[src/rtl/pc_flow_ctrl_pkg.sv]
// Shared types and constants for the fetch-PC flow controller.
// Covers the FSM state encoding, the redirect source codes and the redirect priority ranking.
package pc_flow_ctrl_pkg;

    typedef enum logic [1:0] {
        STATE_BOOT = 2'd0,
        STATE_RUN  = 2'd1,
        STATE_HOLD = 2'd2
    } state_e;

    typedef enum logic [1:0] {
        SRC_NONE = 2'd0,
        SRC_EXC  = 2'd1,
        SRC_BR   = 2'd2,
        SRC_JMP  = 2'd3
    } src_e;

    localparam logic [31:0] ZERO_WORD = 32'h0000_0000;

    // Higher rank is the older instruction in program order.
    function automatic logic [1:0] src_rank(input src_e s);
        unique case (s)
            SRC_EXC: return 2'd3;
            SRC_BR:  return 2'd2;
            SRC_JMP: return 2'd1;
            default: return 2'd0;
        endcase
    endfunction

endpackage

[src/rtl/pc_redirect_arb.sv]
// Combinational priority select among the redirect sources.
// Order is live exception > live EX branch > replayed pending redirect > live ID jump.
module pc_redirect_arb
    import pc_flow_ctrl_pkg::*;
(
    input  logic        excp_v,
    input  logic [31:0] excp_addr,
    input  logic        br_v,
    input  logic [31:0] br_addr,
    input  logic        pend_v,
    input  logic [31:0] pend_addr,
    input  src_e        pend_src,
    input  logic        jmp_v,
    input  logic [31:0] jmp_addr,
    output logic        flag,
    output logic [31:0] addr,
    output src_e        src,
    output logic        full_flush
);

    always_comb begin
        flag       = 1'b0;
        addr       = ZERO_WORD;
        src        = SRC_NONE;
        full_flush = 1'b0;
        if (excp_v) begin
            flag       = 1'b1;
            addr       = excp_addr;
            src        = SRC_EXC;
            full_flush = 1'b1;
        end else if (br_v) begin
            flag       = 1'b1;
            addr       = br_addr;
            src        = SRC_BR;
            full_flush = 1'b1;
        end else if (pend_v) begin
            // A replayed redirect squashes both stages whatever its origin.
            flag       = 1'b1;
            addr       = pend_addr;
            src        = pend_src;
            full_flush = 1'b1;
        end else if (jmp_v) begin
            flag       = 1'b1;
            addr       = jmp_addr;
            src        = SRC_JMP;
            full_flush = 1'b0;
        end
    end

endmodule

[src/rtl/pc_flow_ctrl.sv]
// Fetch-PC sequencer: stall / redirect / flush generation with boot, hazard and
// multi-cycle holds, buffering redirects that arrive during a hold.
module pc_flow_ctrl
    import pc_flow_ctrl_pkg::*;
#(
    parameter int unsigned DIV_CYCLES = 32,
    parameter int unsigned MEM_WAIT   = 2,
    parameter int unsigned CNT_W      = 6
) (
    input  logic        clk,
    input  logic        rst,
    input  logic        inited,
    input  logic        excp_req,
    input  logic [31:0] excp_vec,
    input  logic        br_req,
    input  logic [31:0] br_target,
    input  logic        jmp_req,
    input  logic [31:0] jmp_target,
    input  logic        load_use,
    input  logic        div_start,
    input  logic        mem_req,
    output logic        stall,
    output logic        branch_flag,
    output logic [31:0] branch_addr,
    output logic        flush_if,
    output logic        flush_id,
    output logic        busy
);

    localparam logic [CNT_W-1:0] DIV_M1 = CNT_W'(DIV_CYCLES - 1);
    localparam logic [CNT_W-1:0] MEM_M1 = CNT_W'(MEM_WAIT - 1);

    state_e           state;
    logic [CNT_W-1:0] cnt;
    logic             pend_v;
    logic [31:0]      pend_addr;
    src_e             pend_src;

    logic             in_boot;
    logic             in_run;
    logic             in_hold;
    logic             hold_issue;
    logic             live_ok;
    logic             excp_hit;
    logic [CNT_W-1:0] hold_len_m1;

    logic             arb_flag;
    logic [31:0]      arb_addr;
    src_e             arb_src;
    logic             arb_full;

    logic             capture;
    logic             overwrite;
    src_e             cap_src;
    logic [31:0]      cap_addr;

    assign in_boot    = (state == STATE_BOOT);
    assign in_run     = (state == STATE_RUN);
    assign in_hold    = (state == STATE_HOLD);
    assign hold_issue = in_run & (div_start | mem_req);
    assign live_ok    = in_run & ~hold_issue;
    assign excp_hit   = excp_req & ~in_boot;

    always_comb begin
        hold_len_m1 = MEM_M1;
        if (div_start && mem_req) begin
            hold_len_m1 = (DIV_M1 > MEM_M1) ? DIV_M1 : MEM_M1;
        end else if (div_start) begin
            hold_len_m1 = DIV_M1;
        end
    end

    pc_redirect_arb u_arb (
        .excp_v     (excp_hit),
        .excp_addr  (excp_vec),
        .br_v       (br_req & live_ok),
        .br_addr    (br_target),
        .pend_v     (pend_v & live_ok),
        .pend_addr  (pend_addr),
        .pend_src   (pend_src),
        .jmp_v      (jmp_req & live_ok),
        .jmp_addr   (jmp_target),
        .flag       (arb_flag),
        .addr       (arb_addr),
        .src        (arb_src),
        .full_flush (arb_full)
    );

    // Redirects seen while fetch is held are parked; an older source replaces a younger one.
    assign capture   = (in_hold | hold_issue) & ~excp_hit & (br_req | jmp_req);
    assign cap_src   = br_req ? SRC_BR : SRC_JMP;
    assign cap_addr  = br_req ? br_target : jmp_target;
    assign overwrite = capture & (~pend_v | (src_rank(cap_src) > src_rank(pend_src)));

    always_comb begin
        branch_flag = arb_flag;
        branch_addr = arb_addr;
        flush_if    = (arb_src != SRC_NONE);
        flush_id    = (arb_flag & arb_full) | (in_run & load_use & ~arb_flag);
        stall       = ~arb_flag & (in_boot | in_hold | hold_issue | (in_run & load_use));
        busy        = in_hold;
    end

    // cnt holds the HOLD cycles still to run; the issuing RUN cycle is the first stall cycle,
    // so HOLD is left at the edge where the last counted cycle retires (cnt reaching zero).
    always_ff @(posedge clk or posedge rst) begin
        if (rst) begin
            state     <= STATE_BOOT;
            cnt       <= '0;
            pend_v    <= 1'b0;
            pend_addr <= ZERO_WORD;
            pend_src  <= SRC_NONE;
        end else if (!inited) begin
            state  <= STATE_BOOT;
            cnt    <= '0;
            pend_v <= 1'b0;
        end else begin
            unique case (state)
                STATE_BOOT: begin
                    state <= STATE_RUN;
                end
                STATE_RUN: begin
                    if (excp_req) begin
                        cnt    <= '0;
                        pend_v <= 1'b0;
                    end else if (hold_issue) begin
                        if (hold_len_m1 != '0) begin
                            state <= STATE_HOLD;
                            cnt   <= hold_len_m1;
                        end
                    end else begin
                        pend_v <= 1'b0;
                    end
                end
                STATE_HOLD: begin
                    if (excp_req) begin
                        state  <= STATE_RUN;
                        cnt    <= '0;
                        pend_v <= 1'b0;
                    end else if (cnt <= CNT_W'(1)) begin
                        state <= STATE_RUN;
                        cnt   <= '0;
                    end else begin
                        cnt <= cnt - CNT_W'(1);
                    end
                end
                default: begin
                    state <= STATE_BOOT;
                    cnt   <= '0;
                end
            endcase
            if (overwrite) begin
                pend_v    <= 1'b1;
                pend_addr <= cap_addr;
                pend_src  <= cap_src;
            end
        end
    end

endmodule

[config.mk]
export PLATFORM = asap7
export DESIGN_NAME = pc_flow_ctrl
export DESIGN_NICKNAME = d
export VERILOG_FILES = /design/src/rtl/pc_flow_ctrl_pkg.sv /design/src/rtl/pc_redirect_arb.sv /design/src/rtl/pc_flow_ctrl.sv
export SDC_FILE = /design/constraint.sdc
export NUM_CORES = 1
export LEC_CHECK = 0
export BUFFER_PORTS_ARGS = -buffer_cell BUFx4_ASAP7_75t_R
export CAP_MARGIN = 0
export CORE_ASPECT_RATIO = 0.75
export CORE_MARGIN = 1
export CORE_UTILIZATION = 50
export CORNER = TC
export CTS_BUF_LIST = BUFx8_ASAP7_75t_R
export CTS_CLUSTER_SIZE = 12
export DETAILED_ROUTE_END_ITERATION = 8
export PLACE_DENSITY = 0.82
export SYNTH_ARGS = -nofsm -noshare
export SYNTH_HDL_FRONTEND = slang
export SYNTH_SLANG_ARGS = --single-unit
[constraint.sdc]
# times in ps, capacitances in fF
create_clock -name clk -period 630 [get_ports clk]
set_input_delay 126 -clock clk [delete_from_list [all_inputs] [get_ports clk]]
set_output_delay 126 -clock clk [all_outputs]
set_load 1 [all_outputs]
* Yosys cells after proc, flatten, opt, wreduce, memory -nomap -nowiden
Index checks and enable logic that the tools add are counted.
Widths: inputs -> output; s select.
** Word-level totals
- Word-level logic and storage cells :: 101
- Flip-flop bits (word level) :: 43
- Output and inout port bits :: 37
** Operators by class
- Order comparisons :: 2
- Reduce and logical (&&, ||, !) cells :: 8
- Multiplexer cells :: 41
- $add $sub $neg :: 1
- Bitwise operators :: 26
- Equal/unequal tests :: 18
** Operators by type and width (number)
- $mux 32 :: 5
- $mux 6 :: 6
- $mux 2 :: 10
- $pmux 2 s3 :: 3
- $pmux 6 s3 :: 1
- $ne 4x3->1 const B :: 4
- $and 1x1->1 :: 13
- $mux 1 :: 13
- $eq 2x2->1 const B :: 5
- $mux 5 :: 2
- $or 1x1->1 :: 8
- $eq 2x1->1 const B :: 3
- $le 6x1->1 const B :: 1
- $ne 3x2->1 const B :: 2
- $reduce_and 3->1 :: 2
- $reduce_bool 6->1 :: 1
- $sub 6x1->6 const B :: 1
- $ne 5x4->1 const B :: 1
- $not 1->1 :: 5
- $ne 4x1->1 const B :: 1
- $reduce_and 4->1 :: 1
- $ne 3x3->1 const B :: 1
- $gt 2x2->1 :: 1
- $logic_not 2->1 :: 1
- other kinds (5) :: 5

* Longest topological paths before layout
Gate-level depths: netlist of run 1.
- Word-level depth :: 12
- Depth in mapped cells :: 7
- Gate-level depth less buffers :: 5

* Modules after synthesis
A second synthesis of run 1 with hierarchy kept.
** Unflattened totals
- Cell total of the unflattened synthesis :: 460
- Area, all modules :: 56.381 µm²
** By module, submodules not included
- pc_flow_ctrl :: instances 1, area an instance 37.777 µm², sequential area each 16.300 µm², cells each 299
- pc_redirect_arb :: instances 1, area an instance 18.604 µm², sequential area each 0.000 µm², cells each 161

* Worst setup path before layout of run 1
Ideal clock, no wire load.
- Kind :: input-to-output
- Start point :: in div_start
- End point :: out branch_addr[23]
- Path buffers :: 1
- Data required time :: 504.0 ps
- Stages :: 5
- Slack :: 208.3 ps
- Arrival :: 295.7 ps
- Cell sequence :: OR2x2 -> OR4x1 -> NAND2x1 -> BUFx2 -> OA222x2
** On the way
- Cells in the longest elaborated chain, start to end :: 9
- Elaborated cells on any way between the ends :: 11
- Those cells by class :: mux: 4; bitwise: 7
** RTL lines
- from (decl) :: RTL line pc_flow_ctrl.sv:20 : input logic div_start,
- $or 1x1->1 (*) :: RTL line pc_flow_ctrl.sv:60 : assign hold_issue = in_run & (div_start | mem_req);
- $and 1x1->1 (*) :: RTL line pc_flow_ctrl.sv:60
- $not 1->1 (*) :: RTL line pc_flow_ctrl.sv:61 : assign live_ok = in_run & ~hold_issue;
- $and 1x1->1 (*) :: RTL line pc_flow_ctrl.sv:61
- $and 1x1->1 :: RTL line pc_flow_ctrl.sv:81 : .jmp_v (jmp_req & live_ok),
- $mux 32 :: RTL line pc_redirect_arb.sv:42 : end else if (jmp_v) begin
- $mux 32 :: RTL line pc_redirect_arb.sv:36 : end else if (pend_v) begin
- $mux 32 (*) :: RTL line pc_redirect_arb.sv:31 : end else if (br_v) begin
- $mux 32 (*) :: RTL line pc_redirect_arb.sv:26 : if (excp_v) begin
- to (decl) :: RTL line pc_flow_ctrl.sv:24 : output logic [31:0] branch_addr,
Every way passes the cells marked *; elsewhere a longest branch is shown, timed or not.

* Final worst setup path of run 1
- Start point :: in div_start
- End point :: out branch_addr[29]
The elaborated chain is that of the path after synthesis.

==> results.toml, run 1 <==
[worst_setup_path]
path_class = "in2out"
cpMostUsedCell = "BUFx4"
critPathArrivalTime_ps = 409
slowest_stage = "NAND2x1"
required_ps = 504
cp_max_fo = 21
crit_path_max_incr_delay_ps = 57
path_cells = "BUFx4 > OR2x2 > OR4x1 > NAND2x1 > BUFx6f > AO221x1 > OA211x2 > BUFx4"
start_kind = "input pin"
cp-end-kind = "output port"

[clock_tree]
cts_max_level = 2
clk_pin_slew_ps = 16
clock_sinks = 43
cts_tree = "built"
cts_buffer_depth = 2
cts_root_buffer = "BUFx8"
numCtsBuffers = 5
cts_resized = 0
clock_latency_ps = 48
cts-hold-fix-buffers = 0
cts_setup_buffers = 0

[drt]
dr.pass1.iters = 4
dr.first_iter.drc_count = 155
via_count = 4512
ant_nets = 0
viasPerCell = 7.37
drt_wl_total_um = 1240
route.detailed.wl_per_inst_um = 2.03
drc = 0

[place]
hpwl_um = 940
portBuffers = 141
placed_cell_area_sq_um = 65.4
dpl.cell_count = 604
globalplace.congestion = 0.550

[finish]
final_core_util = 0.695
area_delta_synth_final_pct = 33.8
final_cell_count_no_fill = 612
drive_above_1_share = 0.442
fin_area_sq_um = 66.6
antenna_cells = 0
finalNetCount = 654
filler_cell_count = 498

[yosys]
syn_inst = 387
synth_seq_area_share = 0.328
ys.flop_type = "DFFASRHQNx1"
syn_avg_cell_area_sq_um = 0.129
synth_top_area_cell = "DFFASRHQNx1"
yosys.area.top_type_share = 0.328
synthTopCellsByArea = "DFFASRHQNx1 33%, OA222x2 10%, OA211x2 9.1%, AOI21x1 8.9%, AO22x1 7.6%"
synth_seq_cells = 43
synth_area_sq_um = 49.8
ys_warn_count = 1
ys_async_sr_fraction = 1.00
synth_cell_types = 30

[power_and_ir_drop]
p_per_area_nw_per_um2 = 4220
ir_drop_uv = 1790
p_leak_nw = 54.2

[sta]
slew_viol_final = 0
final_hold_viol_count = 0
tns_ps = 0
maxSlewHeadroom = 0.275
fmax_ghz = 1.87
rsz0062_at_grt = "no"
skew_ps = 2.67
timing.final.crit_share = 0.849
setup_violations = 0
whs_ps = 56.9
min_period_ps = 535
worst_pin_slew_ps = 232

[global_route]
grt_busiest_layer = "M2"
grt_max_degree = 65
grt_pass1_wl_um = 1970
grtUsagem4 = 0.0351
gr-usage-all-layers = 0.104
grt_use_m2 = 0.254
grt_pass1_vias = 4223
overflow = 0
grtUsagem3 = 0.190

[floorplan]
core_sq_um = 95.8
start_util = 0.519
die_x_um = 13.5
fp.dieH_um = 10.6
die-area_sq_um = 144
rows = 31
ioPinCount = 142

[job]
maxCapViolCount = 0

[outcome]
status = "completed"

[min_path]
min_path_type = "reg2reg"
sequential cells by signal, indices dropped and copies added, names as in the netlist:
name / count
pend_v: 1
state: 2
pend_addr: 32
pend_src: 2
cnt: 6
worst paths after layout:
path | slack (ps) | end | from | cells past startpoint
max in group asynchronous | 465 | pend_addr[14]$_DFFE_PP0P_ | rst | 2
min | 57 | pend_addr[18]$_DFFE_PP0P_ | pend_addr[18]$_DFFE_PP0P_ | 1
min in group asynchronous | 126 | pend_addr[0]$_DFFE_PP0P_ | rst | 2
max | 95 | branch_addr[29] | div_start | 8
max reg2reg | 281 | pend_addr[19]$_DFFE_PP0P_ | state[0]$_DFFE_PP0P_ | 6
min reg2reg | 57 | pend_addr[18]$_DFFE_PP0P_ | pend_addr[18]$_DFFE_PP0P_ | 1
cells in the mapped netlist (2+ instances only):
| master | number |
|---|---|
| OA211x2 | 39 |
| OA21x2 | 6 |
| INVx1 | 78 |
| OR3x1 | 6 |
| AOI22x1 | 2 |
| AO22x1 | 29 |
| OR4x1 | 2 |
| AND2x4 | 2 |
| NAND2x1 | 39 |
| OA222x2 | 29 |
| BUFx2 | 23 |
| BUFx6f | 6 |
| AO221x1 | 3 |
| AO21x1 | 13 |
| BUFx3 | 2 |
| AND2x2 | 2 |
| NOR2x1 | 6 |
| AND5x1 | 2 |
| DFFASRHQNx1 | 43 |
| AOI21x1 | 38 |
| OR2x2 | 5 |
| AND3x1 | 3 |
| INVx3 | 2 |
critical path, delay by kind of cell:
family | cells | cell delay (ps)
AO/OA/AOI/OAI | 2 | 54
buffers and inverters | 3 | 92
AND/OR/NAND/NOR | 3 | 128
through the flow:
step           power, mW  setup WS, ps
2_1_floorplan      0.183           208
3_3_place_gp       0.220           104
3_5_place_dp       0.222          97.3
4_1_cts            0.281          98.6
5_1_grt            0.289          90.1
6_report           0.281          95.2
placed cells by master, fill, tap and decap left out:
master / netlist / final
BUFx6f: 6 / 1
AO21x1: 13 / 13
OR2x2: 5 / 5
AOI21x1: 38 / 38
AND2x4: 2 / 2
AO221x1: 3 / 3
INVx3: 2 / 3
BUFx4: 0 / 141
AO22x1: 29 / 29
AND2x2: 2 / 2
OA222x2: 29 / 29
AND3x1: 3 / 3
BUFx3: 2 / 3
DFFASRHQNx1: 43 / 43
AND3x2: 1 / 1
OA21x2: 6 / 6
AO32x1: 1 / 1
OR5x2: 1 / 1
AOI22x1: 2 / 2
OA211x2: 39 / 39
AND5x1: 2 / 2
INVx2: 0 / 3
AND4x2: 1 / 1
BUFx8: 0 / 6
NAND2x1: 39 / 39
OR3x1: 6 / 6
OAI22x1: 1 / 1
INVx1: 78 / 76
NOR2x1: 6 / 6
OR4x1: 2 / 2
TIEHIx1: 1 / 43
logic make-up (layout without fill, tap and decap cells):
| kind of cell | Yosys count | in the layout | share of synthesized area |
|---|---|---|---|
| and+or+nand+nor | 70 | 70 | 0.129 |
| buffers and inverters | 112 | 233 | 0.129 |
| AOI/OAI and AO/OA | 161 | 161 | 0.414 |
| other | 1 | 43 | 0.000879 |
| DFF | 43 | 43 | 0.328 |
power breakdown:
part / switching, mW / internal, mW
Combinational: 0.0415 / 0.0564
Clock: 0.0270 / 0.0334
Sequential: 0.0186 / 0.104
routing by layer:
layer,up-vias,share of wire,wire length [um]
M4,67,0.15,181
M1,1680,-,-
M2,2386,0.36,453
M7,-,0,0
M6,0,0,0
M5,0,0.045,56
M3,379,0.44,551
layout make-up:
class	instances	area (sq um)	area share
sequential	43	16.3	0.245
clock buffer	6	1.05	0.0158
inverter	80	3.59	0.0539
timing repair buffer	145	14.8	0.222
multi-input combinational	231	27.0	0.406
tap	62	1.81	0.0272
tie	43	1.88	0.0283
clock inverter	2	0.131	0.00197
(Power assumes the default switching activity.)
==> inputs of run 2 (changes only) <==
- ABC_AREA: default -> 1
- clock period: 630 -> 475 ps (I/O delays scaled with it)
==> results.toml, run 2 <==
[yosys]
syn_inst = 564
synth_top_area_cell = "DFFASRHQNx1"
syn_avg_cell_area_sq_um = 0.121
yosysMostFrequentCell = "OAI21x1"
yosys-top-cells-count = "110 x OAI21x1, 82 x INVx1, 78 x NAND2x1"
yosys.area.top_type_share = 0.239
ys_warn_count = 1
ys_async_sr_fraction = 1.00
ys.flop_type = "DFFASRHQNx1"
synth_area_sq_um = 68.2
synth_seq_area_share = 0.239
synthTopCellsByArea = "DFFASRHQNx1 24%, OAI21x1 19%, NAND2x1 10%, NAND3x1 8.2%, NOR3x1 7.5%"
synth_seq_cells = 43
synth_cell_types = 26

[drt]
drt_wl_total_um = 1570
dr.pass1.iters = 4
via_count = 5550
ant_nets = 0
drc = 0
route.detailed.wl_per_inst_um = 1.96
dr.first_iter.drc_count = 96
viasPerCell = 6.92

[sta]
maxSlewHeadroom = 0.363
slew_viol_final = 0
rsz0062_at_grt = "yes"
worst_pin_slew_ps = 204
skew_ps = 2.63
fmax_ghz = 2.14
min_period_ps = 468
timing.final.crit_share = 0.984
final_hold_viol_count = 0
setup_violations = 0
tns_ps = 0

[floorplan]
rows = 37
fp.dieH_um = 12.1
die-area_sq_um = 187
start_util = 0.507
die_x_um = 15.5
ioPinCount = 142
core_sq_um = 134

[clock_tree]
cts-hold-fix-buffers = 0
clock_latency_ps = 50
numCtsBuffers = 5
cts_buffer_depth = 2
clk_pin_slew_ps = 18
clock_sinks = 43
cts_tree = "built"
cts_root_buffer = "BUFx8"
cts_max_level = 2

[worst_setup_path]
required_ps = 380
cp_max_fo = 18
critPathArrivalTime_ps = 373
start_kind = "register"
cp-end-kind = "output port"
path_class = "reg2out"
crit_start = "state[1]$_DFFE_PP0P_"
timing.rr.start = "state[1]$_DFFE_PP0P_"

[finish]
final_common_cell = "BUFx4"
final_core_util = 0.637
largest_register = "pend_addr"
largest_reg_flops = 32
reg_top3 = "pend_addr x32, cnt x6"
antenna_cells = 0
area_delta_synth_final_pct = 25.5
final_cell_mix = "143 x BUFx4, 110 x OAI21x1, 81 x INVx1, 78 x NAND2x1"
drive_above_1_share = 0.291
finalNetCount = 832

[min_path]
hp-start = "pend_addr[12]$_DFFE_PP0P_"
min_path_type = "reg2reg"

[power_and_ir_drop]
p_leak_nw = 70.3
p_per_area_nw_per_um2 = 5840
ir_drop_uv = 2040

[job]
maxCapViolCount = 0

[outcome]
status = "completed"

[place]
portBuffers = 141
hpwl_um = 1190
globalplace.congestion = 0.546

[global_route]
grt_max_degree = 44
grt_pass1_vias = 5462
grt_pass1_wl_um = 2570
gr-usage-all-layers = 0.103
overflow = 0
==> run 2: changes by cell type after synthesis, sizes merged, moves of 7 or more <==
| cell | change |
|---|---|
| AO21 | +20 |
| NOR2 | +7 |
| NAND3 | +37 |
| AND2 | +35 |
| NOR3 | +32 |
| BUF | +9 |
| OA211 | -39 |
| NAND2 | +39 |
| OAI21 | +110 |
| AO22 | -29 |
| OA222 | -29 |
==> run 2: worst paths after layout <==
check | end | slack [ps] | cells past startpoint
min reg2reg | pend_addr[12]$_DFFE_PP0P_ | 59 | 1
max in group asynchronous | pend_addr[2]$_DFFE_PP0P_ | 339 | 2
max | branch_addr[23] | 7 | 9
min in group asynchronous | pend_addr[29]$_DFFE_PP0P_ | 93 | 2
max reg2reg | pend_addr[24]$_DFFE_PP0P_ | 110 | 8
min | pend_addr[12]$_DFFE_PP0P_ | 59 | 1
==> run 2: critical path, stage by stage, from the launching register on <==
cell	delay, ps
DFFASRHQNx1	77
INVx2	17
NOR2x1	27
BUFx3	41
NAND3x2	17
BUFx4	54
NOR3x1	25
OAI21x1	18
NAND2x1	11
BUFx4	27
==> run 2: routing by layer <==
metal  track usage  vias up  routed length, um
M4          0.0304      107                165
M3           0.204      368                745
M6               0        0                  0
M5          0.0377        0                 89
M1               -     2108                  -
M2           0.230     2967                572
M7               0        -                  0
==> run 2: final cells by class <==
type                    instances  area (sq um)
well taps                      74          2.16
clock buffers                   5         0.875
flip-flops and latches         43          16.3
multi-input cells             394          44.4
inverters                      85          3.81
clock inverters                 3         0.190
fillers                       725          48.8
repair buffers                155          15.9
tie cells                      43          1.88
==> run 2: what timing repair did <==
item                                    4_1_cts  5_1_grt
endpoints found under the setup margin        0       24
gates resized for setup                       0        2
setup buffers                                 0        0
==> run 2: report_power, final <==
group          internal (mW)  switching (mW)
combinational         0.0988           0.117
sequential             0.162          0.0454
clock                 0.0379          0.0385
total                  0.298           0.201
==> run 2: cells by family (layout without fill, tap and decap cells) <==
logic type	after synthesis	in the layout	synth area share
xor+xnor	2	2	0.00471
simple gates	208	208	0.347
other cells	1	43	0.000642
flops	43	43	0.239
buf+inv	126	248	0.108
compound gates	184	184	0.301
==> run 2: through the flow <==
step / hold slack [ps] / instances / worst slack (ps) / cell area (sq um) / power [mW]
4_1_cts: 59.6 / 802 / 8.54 / 85.5 / 0.501
3_3_place_gp: 59.3 / 794 / 59.4 / 84.4 / 0.422
6_report: 59.2 / 802 / 7.47 / 85.5 / 0.500
5_1_grt: 60.9 / 802 / -3.21 / 85.5 / 0.517
2_1_floorplan: 57.9 / 606 / 125 / 70.0 / 0.365
3_5_place_dp: 60.0 / 794 / 54.8 / 84.4 / 0.427
==> inputs of run 3 (changes only) <==
- GPL_TIMING_DRIVEN: default -> 0
==> results.toml, run 3 (synthesized netlist as in run 2, its figures left out) <==
[finish]
antenna_cells = 0
reg_top3 = "pend_addr x32, cnt x6"
filler_cell_count = 703
final_common_cell = "BUFx4"
finalNetCount = 859
area_delta_synth_final_pct = 28.9
drive_above_1_share = 0.316
largest_register = "pend_addr"
largest_reg_flops = 32
final_cell_mix = "140 x BUFx4, 110 x OAI21x1, 81 x INVx1, 78 x NAND2x1"
final_core_util = 0.654

[clock_tree]
clock_latency_ps = 49
numCtsBuffers = 5
cts_tree = "built"
clock_sinks = 43
clk_pin_slew_ps = 19
cts-hold-fix-buffers = 0
cts_resized = 0
cts_setup_buffers = 0
cts_max_level = 2
cts_root_buffer = "BUFx8"
cts_buffer_depth = 2

[min_path]
min_path_cells = 1
hp-start = "pend_addr[16]$_DFFE_PP0P_"
min_path_type = "reg2reg"
min_to = "pend_addr[16]$_DFFE_PP0P_"

[drt]
viasPerCell = 6.81
route.detailed.wl_per_inst_um = 1.98
via_count = 5640
drc = 0
ant_nets = 0
drt_wl_total_um = 1640
dr.first_iter.drc_count = 64
dr.pass1.iters = 3

[place]
globalplace.congestion = 0.572
hpwl_um = 1300
portBuffers = 140

[sta]
tns_ps = 0
whs_ps = 59.1
min_period_ps = 455
worst_pin_slew_ps = 96.6
setup_violations = 0
rsz0062_at_grt = "no"
maxSlewHeadroom = 0.698
slew_viol_final = 0
skew_ps = 2.54
final_hold_viol_count = 0
fmax_ghz = 2.20
timing.final.crit_share = 0.959

[floorplan]
fp.dieH_um = 12.1
rows = 37
die-area_sq_um = 187
start_util = 0.507
die_x_um = 15.5
ioPinCount = 142
core_sq_um = 134

[worst_setup_path]
rr_endpoint = "pend_addr[17]$_DFFE_PP0P_"
cp_max_fo = 10
timing.rr.start = "state[0]$_DFFE_PP0P_"
reg2reg_slack_ps = 186
critPathArrivalTime_ps = 360
cp-end-kind = "output port"
required_ps = 380
ff2ff_path_depth = 8
path_class = "reg2out"
start_kind = "register"

[global_route]
grt_max_degree = 27
grt_pass1_wl_um = 2700
overflow = 0
grt_pass1_vias = 5720
gr-usage-all-layers = 0.108

[power_and_ir_drop]
p_clk_frac = 0.158
power_frac_seq = 0.404
ir_drop_uv = 1940
switchingPower_uw = 203
p_leak_nw = 74.0
p_sw_frac = 0.396
p_per_area_nw_per_um2 = 5830
intPower_uw = 309
p_comb_frac = 0.438

[job]
maxCapViolCount = 0

[outcome]
status = "completed"
-- run 3: cell count changes in the layout (fill, tap and decap cells not counted), sizes merged --
cell	previous run	this run
BUF	160	188
INV	88	86
-- run 3: layout make-up --
type                    instances  area (sq um)  share of cell area
plain buffers                  41          3.62              0.0411
multi-input cells             394          44.4               0.505
clock buffers                   6          1.05              0.0119
tie cells                      43          1.88              0.0214
well taps                      74          2.16              0.0246
flip-flops and latches         43          16.3               0.185
clock inverters                 1        0.0583            0.000664
repair buffers                141          14.6               0.166
inverters                      85          3.79              0.0431
-- run 3: critical path: stages, from the launching register on --
cell and delay [ps]:
DFFASRHQNx1 76, INVx2 17, NOR2x1 18, BUFx6f 31, NAND3x1 35, BUFx2 55
OAI21x1 20, OAI21x1 19, NAND2x1 10, BUFx4 26
-- run 3: how the worst max path moves through the flow --
| stage | startpoint | endpoint | slack (ps) |
|---|---|---|---|
| 2_1_floorplan | state[1]$_DFFE_PP0P_ | branch_addr[2] | 125 |
| 3_3_place_gp | div_start | branch_addr[18] | 62 |
| 3_5_place_dp | div_start | branch_addr[19] | 59 |
| 4_1_cts | state[1]$_DFFE_PP0P_ | branch_addr[20] | 20 |
| 5_1_grt | state[1]$_DFFE_PP0P_ | branch_addr[20] | 7 |
| 6_report | state[1]$_DFFE_PP0P_ | branch_addr[20] | 20 |
-- run 3: metrics by stage --
stage,total power [mW],cell area [sq um],setup slack (ps),cells
detailed placement,0.435,86.8,59.3,821
global placement,0.428,86.4,61.8,820
floorplan,0.365,70.0,125,606
finish,0.513,87.9,19.6,828
CTS,0.514,87.9,19.9,828
global route,0.530,87.9,7.00,828
-- run 3: metal layers --
layer  routed length, um  global-route usage  vias up
M1                     -                   -     2161
M3                   783               0.218      404
M4                   170              0.0283      107
M7                     0                   0        -
M2                   591               0.242     2968
M6                     0                   0        0
M5                    97              0.0410        0
-- run 3: power groups by stage --
stage	clock network [mW]	logic [mW]	registers [mW]
after global routing	0.0840	0.236	0.210
after floorplan	0	0.160	0.205
after detailed placement	0	0.225	0.210
after global placement	0	0.220	0.208
after CTS	0.0814	0.225	0.207
final	0.0809	0.224	0.207
